**src/rtl/muldiv_unit.sv**
```systemverilog
// Iterative RV32M multiply/divide unit: radix-2 shift-add multiply and restoring
// divide over XLEN cycles, with single-cycle handling of divide-by-zero and overflow.
module muldiv_unit #(
  parameter int XLEN = 32
) (
  input  logic            clk,
  input  logic            reset_n,
  input  logic            start,
  input  logic            flush,
  input  logic [2:0]      funct3,
  input  logic [XLEN-1:0] rs1_data,
  input  logic [XLEN-1:0] rs2_data,
  output logic            stall,
  output logic            busy,
  output logic            done,
  output logic [XLEN-1:0] result
);

  localparam int CW = $clog2(XLEN);

  typedef enum logic [1:0] {IDLE, CALC, DONE} state_t;

  state_t              state;
  logic [CW-1:0]       count;
  logic                op_div;     // 1: DIV/DIVU/REM/REMU, 0: MUL family
  logic                op_alt;     // high half for multiply, remainder for divide
  logic                neg_res;
  logic                neg_rem;
  logic [XLEN-1:0]     operand;    // multiplicand, or divisor
  logic [2*XLEN-1:0]   acc;        // {hi, lo} product, or {remainder, quotient}

  // Decode of the incoming instruction, used only while accepting in IDLE.
  logic            in_div, in_alt, sign_a, sign_b, neg_a, neg_b;
  logic            div_by_zero, overflow;
  logic [XLEN-1:0] mag_a, mag_b;

  assign in_div      = funct3[2];
  assign in_alt      = in_div ? funct3[1] : (funct3[1:0] != 2'b00);
  assign sign_a      = in_div ? ~funct3[0] : (funct3[1:0] == 2'b01 || funct3[1:0] == 2'b10);
  assign sign_b      = in_div ? ~funct3[0] : (funct3[1:0] == 2'b01);
  assign neg_a       = sign_a & rs1_data[XLEN-1];
  assign neg_b       = sign_b & rs2_data[XLEN-1];
  assign mag_a       = neg_a ? -rs1_data : rs1_data;
  assign mag_b       = neg_b ? -rs2_data : rs2_data;
  assign div_by_zero = in_div && (rs2_data == '0);
  assign overflow    = in_div && !funct3[0] &&
                       (rs1_data == {1'b1, {(XLEN-1){1'b0}}}) && (rs2_data == '1);

  // One iteration step for each operation, plus sign-corrected final result.
  logic [XLEN:0]     mul_sum;
  logic [XLEN:0]     div_shift;
  logic [XLEN:0]     div_diff;
  logic [2*XLEN-1:0] acc_next;
  logic [2*XLEN-1:0] prod_fix;
  logic [XLEN-1:0]   quo_fix;
  logic [XLEN-1:0]   rem_fix;
  logic [XLEN-1:0]   final_res;

  // NOTE: every always_comb output gets a default first so no path leaves it
  // unassigned; otherwise synthesis infers a latch.
  always_comb begin
    mul_sum   = {1'b0, acc[2*XLEN-1:XLEN]} + (acc[0] ? {1'b0, operand} : {(XLEN+1){1'b0}});
    div_shift = {acc[2*XLEN-1:XLEN], acc[XLEN-1]};
    div_diff  = div_shift - {1'b0, operand};
    acc_next  = '0;
    if (op_div) begin
      if (div_diff[XLEN])
        acc_next = {div_shift[XLEN-1:0], acc[XLEN-2:0], 1'b0};
      else
        acc_next = {div_diff[XLEN-1:0], acc[XLEN-2:0], 1'b1};
    end else begin
      acc_next = {mul_sum, acc[XLEN-1:1]};
    end
    prod_fix  = neg_res ? -acc_next : acc_next;
    quo_fix   = neg_res ? -acc_next[XLEN-1:0] : acc_next[XLEN-1:0];
    rem_fix   = neg_rem ? -acc_next[2*XLEN-1:XLEN] : acc_next[2*XLEN-1:XLEN];
    final_res = '0;
    if (op_div)
      final_res = op_alt ? rem_fix : quo_fix;
    else
      final_res = op_alt ? prod_fix[2*XLEN-1:XLEN] : prod_fix[XLEN-1:0];
  end

  assign busy  = (state != IDLE);
  assign stall = ((state == IDLE) && start && !flush) || (state == CALC);

  // NOTE: sequential state uses non-blocking assignments so every register
  // samples pre-edge values regardless of statement order.
  always_ff @(posedge clk or negedge reset_n) begin
    // NOTE: the reset branch clears every register, including the accumulator,
    // so a reset mid-operation leaves nothing behind.
    if (!reset_n) begin
      state   <= IDLE;
      count   <= '0;
      op_div  <= 1'b0;
      op_alt  <= 1'b0;
      neg_res <= 1'b0;
      neg_rem <= 1'b0;
      operand <= '0;
      acc     <= '0;
      done    <= 1'b0;
      result  <= '0;
    end else begin
      done <= 1'b0;
      if (flush) begin
        state <= IDLE;
      end else begin
        unique case (state)
          IDLE: begin
            if (start) begin
              op_div  <= in_div;
              op_alt  <= in_alt;
              neg_res <= neg_a ^ neg_b;
              neg_rem <= neg_a;
              count   <= CW'(XLEN-1);
              if (div_by_zero) begin
                result <= in_alt ? rs1_data : '1;
                done   <= 1'b1;
                state  <= DONE;
              end else if (overflow) begin
                result <= in_alt ? '0 : rs1_data;
                done   <= 1'b1;
                state  <= DONE;
              end else begin
                operand <= in_div ? mag_b : mag_a;
                acc     <= in_div ? {{XLEN{1'b0}}, mag_a} : {{XLEN{1'b0}}, mag_b};
                state   <= CALC;
              end
            end
          end
          CALC: begin
            acc   <= acc_next;
            count <= count - 1'b1;
            if (count == '0) begin
              result <= final_res;
              done   <= 1'b1;
              state  <= DONE;
            end
          end
          DONE:    state <= IDLE;
          default: state <= IDLE;
        endcase
      end
    end
  end

endmodule

```
**config.mk**
```make
export PLATFORM = ihp-sg13g2
export DESIGN_NAME = muldiv_unit
export DESIGN_NICKNAME = d
export VERILOG_FILES = /design/src/rtl/muldiv_unit.sv
export SDC_FILE = /design/constraint.sdc
export NUM_CORES = 1
export LEC_CHECK = 0
export BUFFER_PORTS_ARGS = -buffer_cell sg13g2_buf_1
export CAP_MARGIN = 0
export CORE_MARGIN = 20
export CORE_UTILIZATION = 45
export CTS_CLUSTER_DIAMETER = 150
export DETAILED_ROUTE_END_ITERATION = 6
export SKIP_LAST_GASP = 1
export SYNTH_ARGS = -nofsm -noshare
export SYNTH_HDL_FRONTEND = slang
export SYNTH_SLANG_ARGS = --single-unit
```
**constraint.sdc**
```tcl
create_clock -name clk -period 3.8 [get_ports clk]
set_input_delay 0.19 -clock clk [delete_from_list [all_inputs] [get_ports clk]]
set_output_delay 0.19 -clock clk [all_outputs]
set_load 0.02 [all_outputs]
```
==> results of run 1 <==
through the flow:
stage | worst slack, ns | std cells | util [%] | cell area [µm²] | power (W)
after floorplan | 0.850 | 2731 | - | 32300 | 0.00709
after detailed placement | 0.172 | 2776 | 45.4 | 32100 | 0.00839
after CTS | 0.204 | 2837 | 47.6 | 33700 | 0.0102
final | 0.182 | 2843 | 47.7 | 33800 | 0.0104
after global routing | 0.00234 | 2843 | 47.7 | 33800 | 0.0110
after global placement | 0.273 | 2776 | 45.4 | 32100 | 0.00830
area by class of cell:
cell class,count,share of cell area (%)
multi-input cells,2108,63.9
clock inverters,12,0.194
repair buffers,421,9.29
inverters,113,1.84
flip-flops and latches,140,20.3
clock buffers,49,4.46
cell families (layout without fill, tap and decap cells):
family                 Yosys count  after routing  share of synthesized area, %
AO/OA/AOI/OAI                  690            690                          21.4
XOR/XNOR                       228            228                          10.2
AND/OR/NAND/NOR               1087           1087                          29.3
flip-flops                     140            140                          21.2
multiplexers                   103            103                          5.79
buffers and inverters          483            595                          12.0
how the worst max path moves through the flow:
stage | end | depth (start not counted) | slack (ns) | startpoint
4_1_cts | result[31]$_DFFE_PN0P_ | 18 | 0.20 | acc[33]$_DFFE_PN0P_
6_report | result[19]$_DFFE_PN0P_ | 21 | 0.18 | acc[33]$_DFFE_PN0P_
3_3_place_gp | result[31]$_DFFE_PN0P_ | 19 | 0.27 | acc[0]$_DFFE_PN0P_
2_1_floorplan | result[23]$_DFFE_PN0P_ | 25 | 0.85 | operand[1]$_DFFE_PN0P_
3_5_place_dp | result[25]$_DFFE_PN0P_ | 18 | 0.17 | operand[14]$_DFFE_PN0P_
5_1_grt | result[25]$_DFFE_PN0P_ | 20 | 0.002 | acc[33]$_DFFE_PN0P_
sequential cells by signal (all words and copies together), names as in the netlist:
register  cells
neg_res       1
acc          64
count         5
op_div        1
op_alt        1
done          1
state         2
result       32
neg_rem       1
operand      32
repair_timing:
| item | CTS | global route |
|---|---|---|
| setup endpoints to repair | 0 | 24 |
| setup buffers | 0 | 6 |
| resized for setup | 0 | 1 |
power groups by stage:
stage / Sequential, W / Combinational, W / Clock (W)
final: 0.00304 / 0.00550 / 0.00183
after global routing: 0.00309 / 0.00599 / 0.00190
after CTS: 0.00303 / 0.00538 / 0.00183
after detailed placement: 0.00305 / 0.00535 / 0
after global placement: 0.00303 / 0.00527 / 0
after floorplan: 0.00286 / 0.00424 / 0
cell usage in the layout (no fill, tap or decap), drive strengths merged, types with 51 or more instances in the layout:
| cell type | n |
|---|---|
| xnor2 | 153 |
| inv | 125 |
| a21oi | 166 |
| a221oi | 56 |
| nand3 | 95 |
| mux2 | 103 |
| nor2b | 53 |
| nor2 | 202 |
| nand2 | 330 |
| o21ai | 344 |
| dfrbpq | 140 |
| nand2b | 61 |
| nand4 | 53 |
| and2 | 51 |
| a22oi | 68 |
| buf | 470 |
| nor3 | 86 |
| xor2 | 75 |
| a21o | 56 |
layer usage:
| metal | up-vias | wire length (µm) | global-route usage [%] | part of all wire [%] |
|---|---|---|---|---|
| Metal3 | 995 | 39900 | 19.2 | 45 |
| Metal5 | - | 107 | 0 | 0.12 |
| Metal1 | 9584 | - | - | - |
| Metal4 | 14 | 7480 | 0.863 | 8.4 |
| Metal2 | 9474 | 41600 | 29.2 | 47 |
worst reg2reg max path, delay by kind of cell (launching register included):
family	cells	stage delay, ns
AOI/OAI and AO/OA	10	1.65
xor gates and xnor gates	1	0.14
buffers and inverters	6	0.81
DFF	1	0.27
and+or+nand+nor	4	0.62
==> results.yml, run 1 <==
outcome:
  status: "complete, but fails checks"
  violations: "fanout limit"
setup_path:
  crit_path_cell_trace: "inv_2 -> a221oi_1 -> buf_2 -> o21ai_1 -> a21o_1 -> a221oi_1 -> o21ai_1 -> buf_2 -> a21o_1 -> buf_1 -> nor3_2 -> a221oi_1 -> nor4_1 -> and3_1 -> buf_1 -> buf_1 -> nand3_1 -> a22oi_1 -> xnor2_1 -> a221oi_1 -> o21ai_1"
  crit_family: "compound AO/OA/AOI/OAI gates"
  start_kind: "flop"
  cp.arrival_ns: 3.87
  critPathBufInv: 6
  r2r_cells: 21
  worstSetupPathType: "flop to flop"
  rrSetupSlack_ns: 0.18
  end_kind: "flop"
  max_stage_delay_ns: 0.36
  cp.required_ns: 4.05
  reg2reg_to: "result[19]$_DFFE_PN0P_"
  worstReg2RegStart: "acc[33]$_DFFE_PN0P_"
  slowest_stage: "a221oi_1"
  crit_fanout: 8
  cp_common_cell: "a221oi_1"
clock_tree:
  insertion_delay_ns: 0.39
  clk_path_buf_depth: 3
  hold_buffers: 0
  htree_levels: 5
  clock_sinks: 140
  cts_made_buffers: 49
  clkTransAtPathRegs_ns: 0.03
  cts_tree: "built"
  cts_root_buffer: "buf_8"
placement:
  port_buffers: 105
  dp_hpwl_um: 74200
  place_congestion: 0.574
global_routing:
  grt_pass1_wl_um: 133000
  grt_pass1_vias: 19100
  grt-ovfl-total: 0
  grt_util_all_layers_pct: 12.1
  antenna_found_initial: 0
  grt_max_degree: 17
synth:
  syn-instance-count: 2731
  synth_ff_type: "dfrbpq_1"
  mappedNetlistNets: 2802
  yosysMostFrequentCell: "o21ai_1"
  synthesis.area_um2: 32300
  yosysSeqAreaShare_pct: 21.2
  avgSynthCellArea_um2: 11.8
  synth_largest_type_area_fraction_pct: 21.2
  synth_cell_types: 38
  yosys-top-cells-area: "dfrbpq_1 (21%), o21ai_1 (9.7%), nand2_1 (7.4%)"
  ys_ff_latch: 140
  synth_commonest_cells: "o21ai_1 (344), nand2_1 (328), buf_1 (236)"
  synth.largest_area_cell: "dfrbpq_1"
  synth_warnings: 1
power:
  p_per_area_nw_per_um2: 307
  pwr-share-comb_pct: 53.1
  power.internal_w: 0.00593
  peakVddDrop_uv: 10200
  swShare_pct: 42.8
  leakage_nw: 2440
  clkPwrFrac_pct: 17.6
  power.switching_w: 0.00444
  power_frac_seq_pct: 29.3
floorplan:
  initial_core_util_pct: 45.7
  pin_count: 106
  die_w_um: 308
  core_um2: 70700
  die_area_um2: 94800
  row_count: 70
  die_h_um: 308
  n_tap_cell: 0
layout:
  final_layout_size_suffix_gt1_share_pct: 3.10
  diodes: 0
  nets: 2904
  final-seq-area_um2: 6860
  multi_input_area_um2: 21600
  fillers: 4433
  syn_to_final_growth_pct: 4.49
worst_hold_path:
  min-delay-start: "funct3[1]"
  hold_depth: 3
  min_to: "op_alt$_DFFE_PN0P_"
  hp-class: "primary input to flop"
drt:
  drt_first_iter_violations: 1595
  dr.pass1.iters: 5
  wl_per_cell_um: 31.3
  vias: 20100
  avgViaCountPerCell: 7.06
  postRouteWirelength_um: 89100
  ant_nets: 0
  drc: 0
sta:
  finalSetupTns_ns: 0
  post-route-min-period_ns: 3.62
  final_hold_viol_count: 0
  rsz0062_at_grt: "false"
  finalCritPeriodShare_pct: 95.2
  slew-limit-headroom_pct: 80.3
  worstMarginPinSlew_ns: 0.493
  fmax_mhz: 276
  final.setup_skew_ns: 0.0173
  slew_viol_final: 0
  setup_viol: 0
  hold_ws_ns: 0.104
  drv_fanout: 1
job:
  max-cap-violations: 0
Note: power is estimated with default switching activity, not from simulation.
==> run 2: changes to the inputs <==
--- a/config.mk
+++ b/config.mk
@@ -8,9 +8,10 @@
 export BUFFER_PORTS_ARGS = -buffer_cell sg13g2_buf_1
 export CAP_MARGIN = 0
 export CORE_MARGIN = 20
-export CORE_UTILIZATION = 45
+export CORE_UTILIZATION = 60
 export CTS_CLUSTER_DIAMETER = 150
 export DETAILED_ROUTE_END_ITERATION = 6
+export PLACE_DENSITY = 0.87
 export SKIP_LAST_GASP = 1
 export SYNTH_ARGS = -nofsm -noshare
 export SYNTH_HDL_FRONTEND = slang
==> run 2 against run 1 <==
  * Routed wire length down 2.1%
  * Combinational power rose by 0.7%
  * Via count grew 5.0%
  * Final cell count is the same
  * Global-route usage rose by 3.0 points
  * Worst setup slack got worse by 0.039 ns
  * Clock skew shrank 0.0020 ns
  * Largest power group unchanged
  * The run still ends with fanout limit unresolved
  * Largest cell class unchanged
  * Critical path depth stayed put
  * Flip-flop and latch count is the same
  * Register-to-register slack got worse by 0.04 ns
  * Die area is 22% lower
  * Sequential share of layout area about the same
==> results.yml, run 2 (synthesis results as in run 1) <==
sta:
  finalSetupTns_ns: 0
  fmax_mhz: 273
  final.setup_skew_ns: 0.0153
  setup_viol: 0
  post-route-min-period_ns: 3.66
  worstMarginPinSlew_ns: 0.502
  finalCritPeriodShare_pct: 96.2
  slew-limit-headroom_pct: 80.0
  fin_ws_ns: 0.144
  final_hold_viol_count: 0
  slew_viol_final: 0
  drv_fanout: 1
floorplan:
  die_area_um2: 74000
  die_h_um: 272
  pin_count: 106
  die_w_um: 272
  core_um2: 52600
  n_tap_cell: 0
  row_count: 60
  initial_core_util_pct: 61.4
layout:
  largest_register: "acc"
  nets: 2904
  final_layout_size_suffix_gt1_share_pct: 3.41
  stdcell_count: 2843
  syn_to_final_growth_pct: 4.45
  final_cell_mix: "buf_1 (400), o21ai_1 (344), nand2_1 (327)"
  final_common_cell: "buf_1"
  largest_reg_flops: 64
  diodes: 0
  reg.largest.list: "acc (64), operand (32), result (32)"
drt:
  vias: 21100
  dr.pass1.iters: 5
  drc: 0
  metal2_length_um: 36700
  wl_per_cell_um: 30.7
  drt_first_iter_violations: 2349
  postRouteWirelength_um: 87300
  avgViaCountPerCell: 7.41
  dr_wl_metal4_um: 12800
  ant_nets: 0
  dr_wl_metal3_um: 37200
power:
  pwr-share-comb_pct: 52.9
  power_frac_seq_pct: 29.3
  power.internal_w: 0.00593
  clkPwrFrac_pct: 17.8
  peakVddDrop_uv: 9740
  swShare_pct: 43.3
  power.switching_w: 0.00454
  leakage_nw: 1380
  p_per_area_nw_per_um2: 310
global_routing:
  grt_pass1_wl_um: 132000
  grtUsagemetal4_pct: 3.03
  top_usage_layer: "Metal2"
  grt_pass1_vias: 19000
  antenna_found_initial: 0
  grt-ovfl-total: 0
  gr-usage-metal3_pct: 22.7
  grt_max_degree: 17
  grt_util_all_layers_pct: 15.1
  use_metal2_pct: 36.3
setup_path:
  cp.required_ns: 4.05
  crit_family: "compound AO/OA/AOI/OAI gates"
  critPathBufInv: 5
  max_stage_delay_ns: 0.24
  crit_fanout: 8
  start_kind: "flop"
  r2r_cells: 21
  cp.arrival_ns: 3.91
  worstReg2RegStart: "operand[1]$_DFFE_PN0P_"
  crit_path_cell_trace: "buf_1 -> nor2b_1 -> a221oi_1 -> o21ai_1 -> buf_2 -> a21o_1 -> a221oi_1 -> o21ai_1 -> a21o_2 -> buf_2 -> buf_1 -> buf_1 -> nor3_1 -> xnor2_1 -> mux2_1 -> nor4_2 -> nand2_2 -> nor3_1 -> mux2_1 -> o21ai_1 -> a22oi_1"
  reg2reg_to: "result[29]$_DFFE_PN0P_"
  worstSetupStartpoint: "operand[1]$_DFFE_PN0P_"
  end_kind: "flop"
  worstSetupPathType: "flop to flop"
  crit_cells: 21
  slowest_stage: "a221oi_1"
  crit_end: "result[29]$_DFFE_PN0P_"
  rrSetupSlack_ns: 0.14
placement:
  dp_hpwl_um: 69700
  place_ws_ns: 0.199
  dpl.cell_count: 2769
  port_buffers: 105
  place_congestion: 0.604
worst_hold_path:
  hp-class: "primary input to flop"
outcome:
  status: "complete, but fails checks"
  violations: "fanout limit"
clock_tree:
  htree_levels: 5
  cts_made_buffers: 49
  clock_sinks: 140
  clk_path_buf_depth: 3
  clkTransAtPathRegs_ns: 0.03
  cts_tree: "built"
  insertion_delay_ns: 0.38
  cts_root_buffer: "buf_8"
job:
  max-cap-violations: 0
==> run 2: cell type report <==
type,instances,area (µm²)
fillers,2651,18800
clock inverters,12,65.3
inverters,113,621
clock buffers,49,1500
multi-input cells,2108,21600
repair buffers,421,3110
flip-flops and latches,140,6860
==> run 2: worst min path at each step <==
stage	start	to	cells past startpoint
6_report	funct3[1]	op_alt$_DFFE_PN0P_	3
3_5_place_dp	result[2]$_DFFE_PN0P_	result[2]$_DFFE_PN0P_	2
3_3_place_gp	operand[24]$_DFFE_PN0P_	operand[24]$_DFFE_PN0P_	2
5_1_grt	funct3[1]	op_alt$_DFFE_PN0P_	3
2_1_floorplan	acc[3]$_DFFE_PN0P_	acc[3]$_DFFE_PN0P_	2
4_1_cts	funct3[1]	op_alt$_DFFE_PN0P_	3
==> run 2: stage by stage <==
stage / hold slack, ns / utilization (%) / total power (W) / instance area, µm²
after floorplan: 0.270 / - / 0.00709 / 32300
after global placement: 0.278 / 60.9 / 0.00810 / 32000
after detailed placement: 0.282 / 60.9 / 0.00830 / 32000
after CTS: 0.0996 / 63.9 / 0.0102 / 33600
after global routing: 0.119 / 64.2 / 0.0110 / 33700
final: 0.151 / 64.2 / 0.0105 / 33700
==> run 2: power groups by stage <==
stage	logic [W]	clock network, W	registers, W
floorplan	0.00424	0	0.00286
global placement	0.00506	0	0.00303
detailed placement	0.00525	0	0.00305
CTS	0.00533	0.00184	0.00304
global route	0.00594	0.00191	0.00310
finish	0.00554	0.00186	0.00307
==> run 2: worst register-to-register path, delay by kind of cell, from the launching register on <==
| kind | cells | stage delay, ns |
|---|---|---|
| buffers and inverters | 5 | 0.73 |
| multiplexers | 2 | 0.43 |
| AND/OR/NAND/NOR | 5 | 0.80 |
| AO/OA/AOI/OAI | 8 | 1.27 |
| XOR/XNOR | 1 | 0.10 |
| flip-flops | 1 | 0.20 |
==> run 2: timing repair <==
| item | CTS | global route |
|---|---|---|
| setup endpoints to repair | 0 | 26 |
| hold buffers | 0 | 0 |
| gates resized for setup | 0 | 7 |
| setup buffers | 0 | 13 |
| endpoints found under the hold margin | 0 | 0 |
==> run 2: routing by layer <==
metal / vias to the layer above / part of all wire (%)
Metal5: - / 0.62
Metal4: 69 / 15
Metal3: 1764 / 43
Metal2: 9662 / 42
Metal1: 9580 / -
==> run 3: changes to the inputs <==
--- a/config.mk
+++ b/config.mk
@@ -7,11 +7,13 @@
 export LEC_CHECK = 0
 export BUFFER_PORTS_ARGS = -buffer_cell sg13g2_buf_1
 export CAP_MARGIN = 0
+export CORE_ASPECT_RATIO = 0.75
 export CORE_MARGIN = 20
-export CORE_UTILIZATION = 60
+export CORE_UTILIZATION = 48
 export CTS_CLUSTER_DIAMETER = 150
 export DETAILED_ROUTE_END_ITERATION = 6
-export PLACE_DENSITY = 0.87
+export PLACE_DENSITY = 0.73
+export SETUP_SLACK_MARGIN = 0.5
 export SKIP_LAST_GASP = 1
 export SYNTH_ARGS = -nofsm -noshare
 export SYNTH_HDL_FRONTEND = slang
==> run 3 against run 2 <==
  * The flow still finishes with violations (fanout limit)
  * Critical endpoint is now result[30]$_DFFE_PN0P_
  * Utilization decreased by 9.3 points
  * Largest cell class unchanged
  * Count of clock-buffer cells in the layout unchanged
  * Worst setup slack improved by 0.40 ns
  * Flip-flop and latch count unchanged
==> results.yml, run 3 (synthesis results as in run 1) <==
setup_path:
  cp.required_ns: 3.96
  slowest_stage: "dfrbpq_1"
  crit_fanout: 7
  worstSetupPathType: "flop to flop"
  start_kind: "flop"
  cp.arrival_ns: 3.42
  end_kind: "flop"
  crit_path_cell_trace: "buf_2 -> nand2_1 -> a221oi_1 -> buf_2 -> buf_1 -> a21oi_1 -> or4_1 -> a21o_1 -> o21ai_1 -> buf_2 -> buf_1 -> o21ai_1 -> a221oi_1 -> buf_2 -> and2_1 -> nor4_2 -> buf_8 -> nor2_1 -> nand4_1 -> o21ai_1 -> xnor2_1 -> a221oi_1 -> o21ai_1"
  max_stage_delay_ns: 0.29
placement:
  dpl_cell_area_um2: 32200
  dp_hpwl_um: 79000
  place_ws_ns: 0.187
  port_buffers: 105
  place_congestion: 0.614
clock_tree:
  htree_levels: 5
  cts_tree: "built"
  insertion_delay_ns: 0.30
  clk_path_buf_depth: 3
  cts_made_buffers: 49
  clock_sinks: 140
  cts_root_buffer: "buf_16"
  clkTransAtPathRegs_ns: 0.02
layout:
  diodes: 0
  largest_register: "acc"
  final_layout_size_suffix_gt1_share_pct: 7.33
  largest_reg_flops: 64
  syn_to_final_growth_pct: 11.3
  final_cell_area_um2: 36000
  reg.largest.list: "acc (64), operand (32), result (32)"
  nets: 3034
  final_cell_mix: "buf_1 (489), o21ai_1 (344), nand2_1 (325)"
  final_common_cell: "buf_1"
job:
  max-cap-violations: 0
floorplan:
  row_count: 58
  die_h_um: 265
  n_tap_cell: 0
  initial_core_util_pct: 49.3
  die_area_um2: 89900
  die_w_um: 340
  core_um2: 65600
  pin_count: 106
global_routing:
  grt_pass1_vias: 19800
  antenna_found_initial: 0
  grt_pass1_wl_um: 142000
  grt_max_degree: 17
  grt_util_all_layers_pct: 13.6
  grt-ovfl-total: 0
outcome:
  violations: "fanout limit"
  status: "complete, but fails checks"
power:
  leakage_nw: 2050
  p_per_area_nw_per_um2: 327
  peakVddDrop_uv: 6410
sta:
  finalCritPeriodShare_pct: 85.7
  slew_viol_final: 0
  worstMarginPinSlew_ns: 0.420
  fin_ws_ns: 0.545
  final_hold_viol_count: 0
  finalSetupTns_ns: 0
  drv_fanout: 1
  final.setup_skew_ns: 0.0109
  setup_viol: 0
  slew-limit-headroom_pct: 83.2
  post-route-min-period_ns: 3.26
  fmax_mhz: 307
  rsz0062_at_grt: "true"
  hold_ws_ns: 0.202
drt:
  postRouteWirelength_um: 97700
  drt_first_iter_violations: 1907
  dr_wl_metal3_um: 47500
  dr.pass1.iters: 5
  ant_nets: 0
  avgViaCountPerCell: 7.16
  wl_per_cell_um: 32.9
  drc: 0
  dr_wl_metal4_um: 8210
  vias: 21300
  metal2_length_um: 39600
worst_hold_path:
  hp-class: "primary input to flop"
## run 3: critical path, delay by kind of cell (launching register included)
family          cells  cell delay (ns)
compound gates      9             1.24
xor+xnor            1             0.08
buf+inv             7             0.83
flops               1             0.29
simple gates        6             0.69
## run 3: worst paths after layout
kind | startpoint | endpoint | slack [ns] | cells past startpoint
worst min register to register | result[6]$_DFFE_PN0P_ | result[6]$_DFFE_PN0P_ | 0.28 | 2
min in group asynchronous | reset_n | acc[14]$_DFFE_PN0P_ | 0.28 | 1
worst min-delay path | funct3[1] | op_alt$_DFFE_PN0P_ | 0.20 | 3
worst max-delay path | operand[11]$_DFFE_PN0P_ | result[30]$_DFFE_PN0P_ | 0.54 | 23
max in group asynchronous | reset_n | operand[11]$_DFFE_PN0P_ | 2.44 | 5
worst max register to register | operand[11]$_DFFE_PN0P_ | result[30]$_DFFE_PN0P_ | 0.54 | 23
## run 3: layout make-up
| class | instances | area, µm² |
|---|---|---|
| Fill cell | 3770 | 29600 |
| Clock buffer | 49 | 2220 |
| Multi-Input combinational cell | 2108 | 21800 |
| Timing Repair Buffer | 551 | 4290 |
| Sequential cell | 140 | 6920 |
| Inverter | 113 | 640 |
| Clock inverter | 12 | 65.3 |
## run 3: report_power, final
group	switching (W)	total [W]	internal (W)
Combinational	0.00385	0.00613	0.00228
Sequential	0.000386	0.00307	0.00268
Clock	0.000704	0.00258	0.00188
Total	0.00494	0.0118	0.00683
## run 3: per-layer routing
metal	GRT usage [%]	share of wire [%]
Metal3	24.2	49
Metal4	0.594	8.4
Metal2	29.0	40
Metal5	0.778	2.4
## run 3: stage by stage
stage               utilization (%)  cells  total power, W
finish                         54.9   2973          0.0118
global route                   54.9   2973          0.0123
CTS                            52.9   2872          0.0112
detailed placement             49.1   2788         0.00853
global placement               49.1   2788         0.00840
floorplan                         -   2731         0.00709
## run 3: repair_timing
action,4_1_cts,5_1_grt
setup endpoints to repair,36,77
setup buffers,23,101
hold buffers,0,0
pin swaps,14,68
resized for setup,14,110
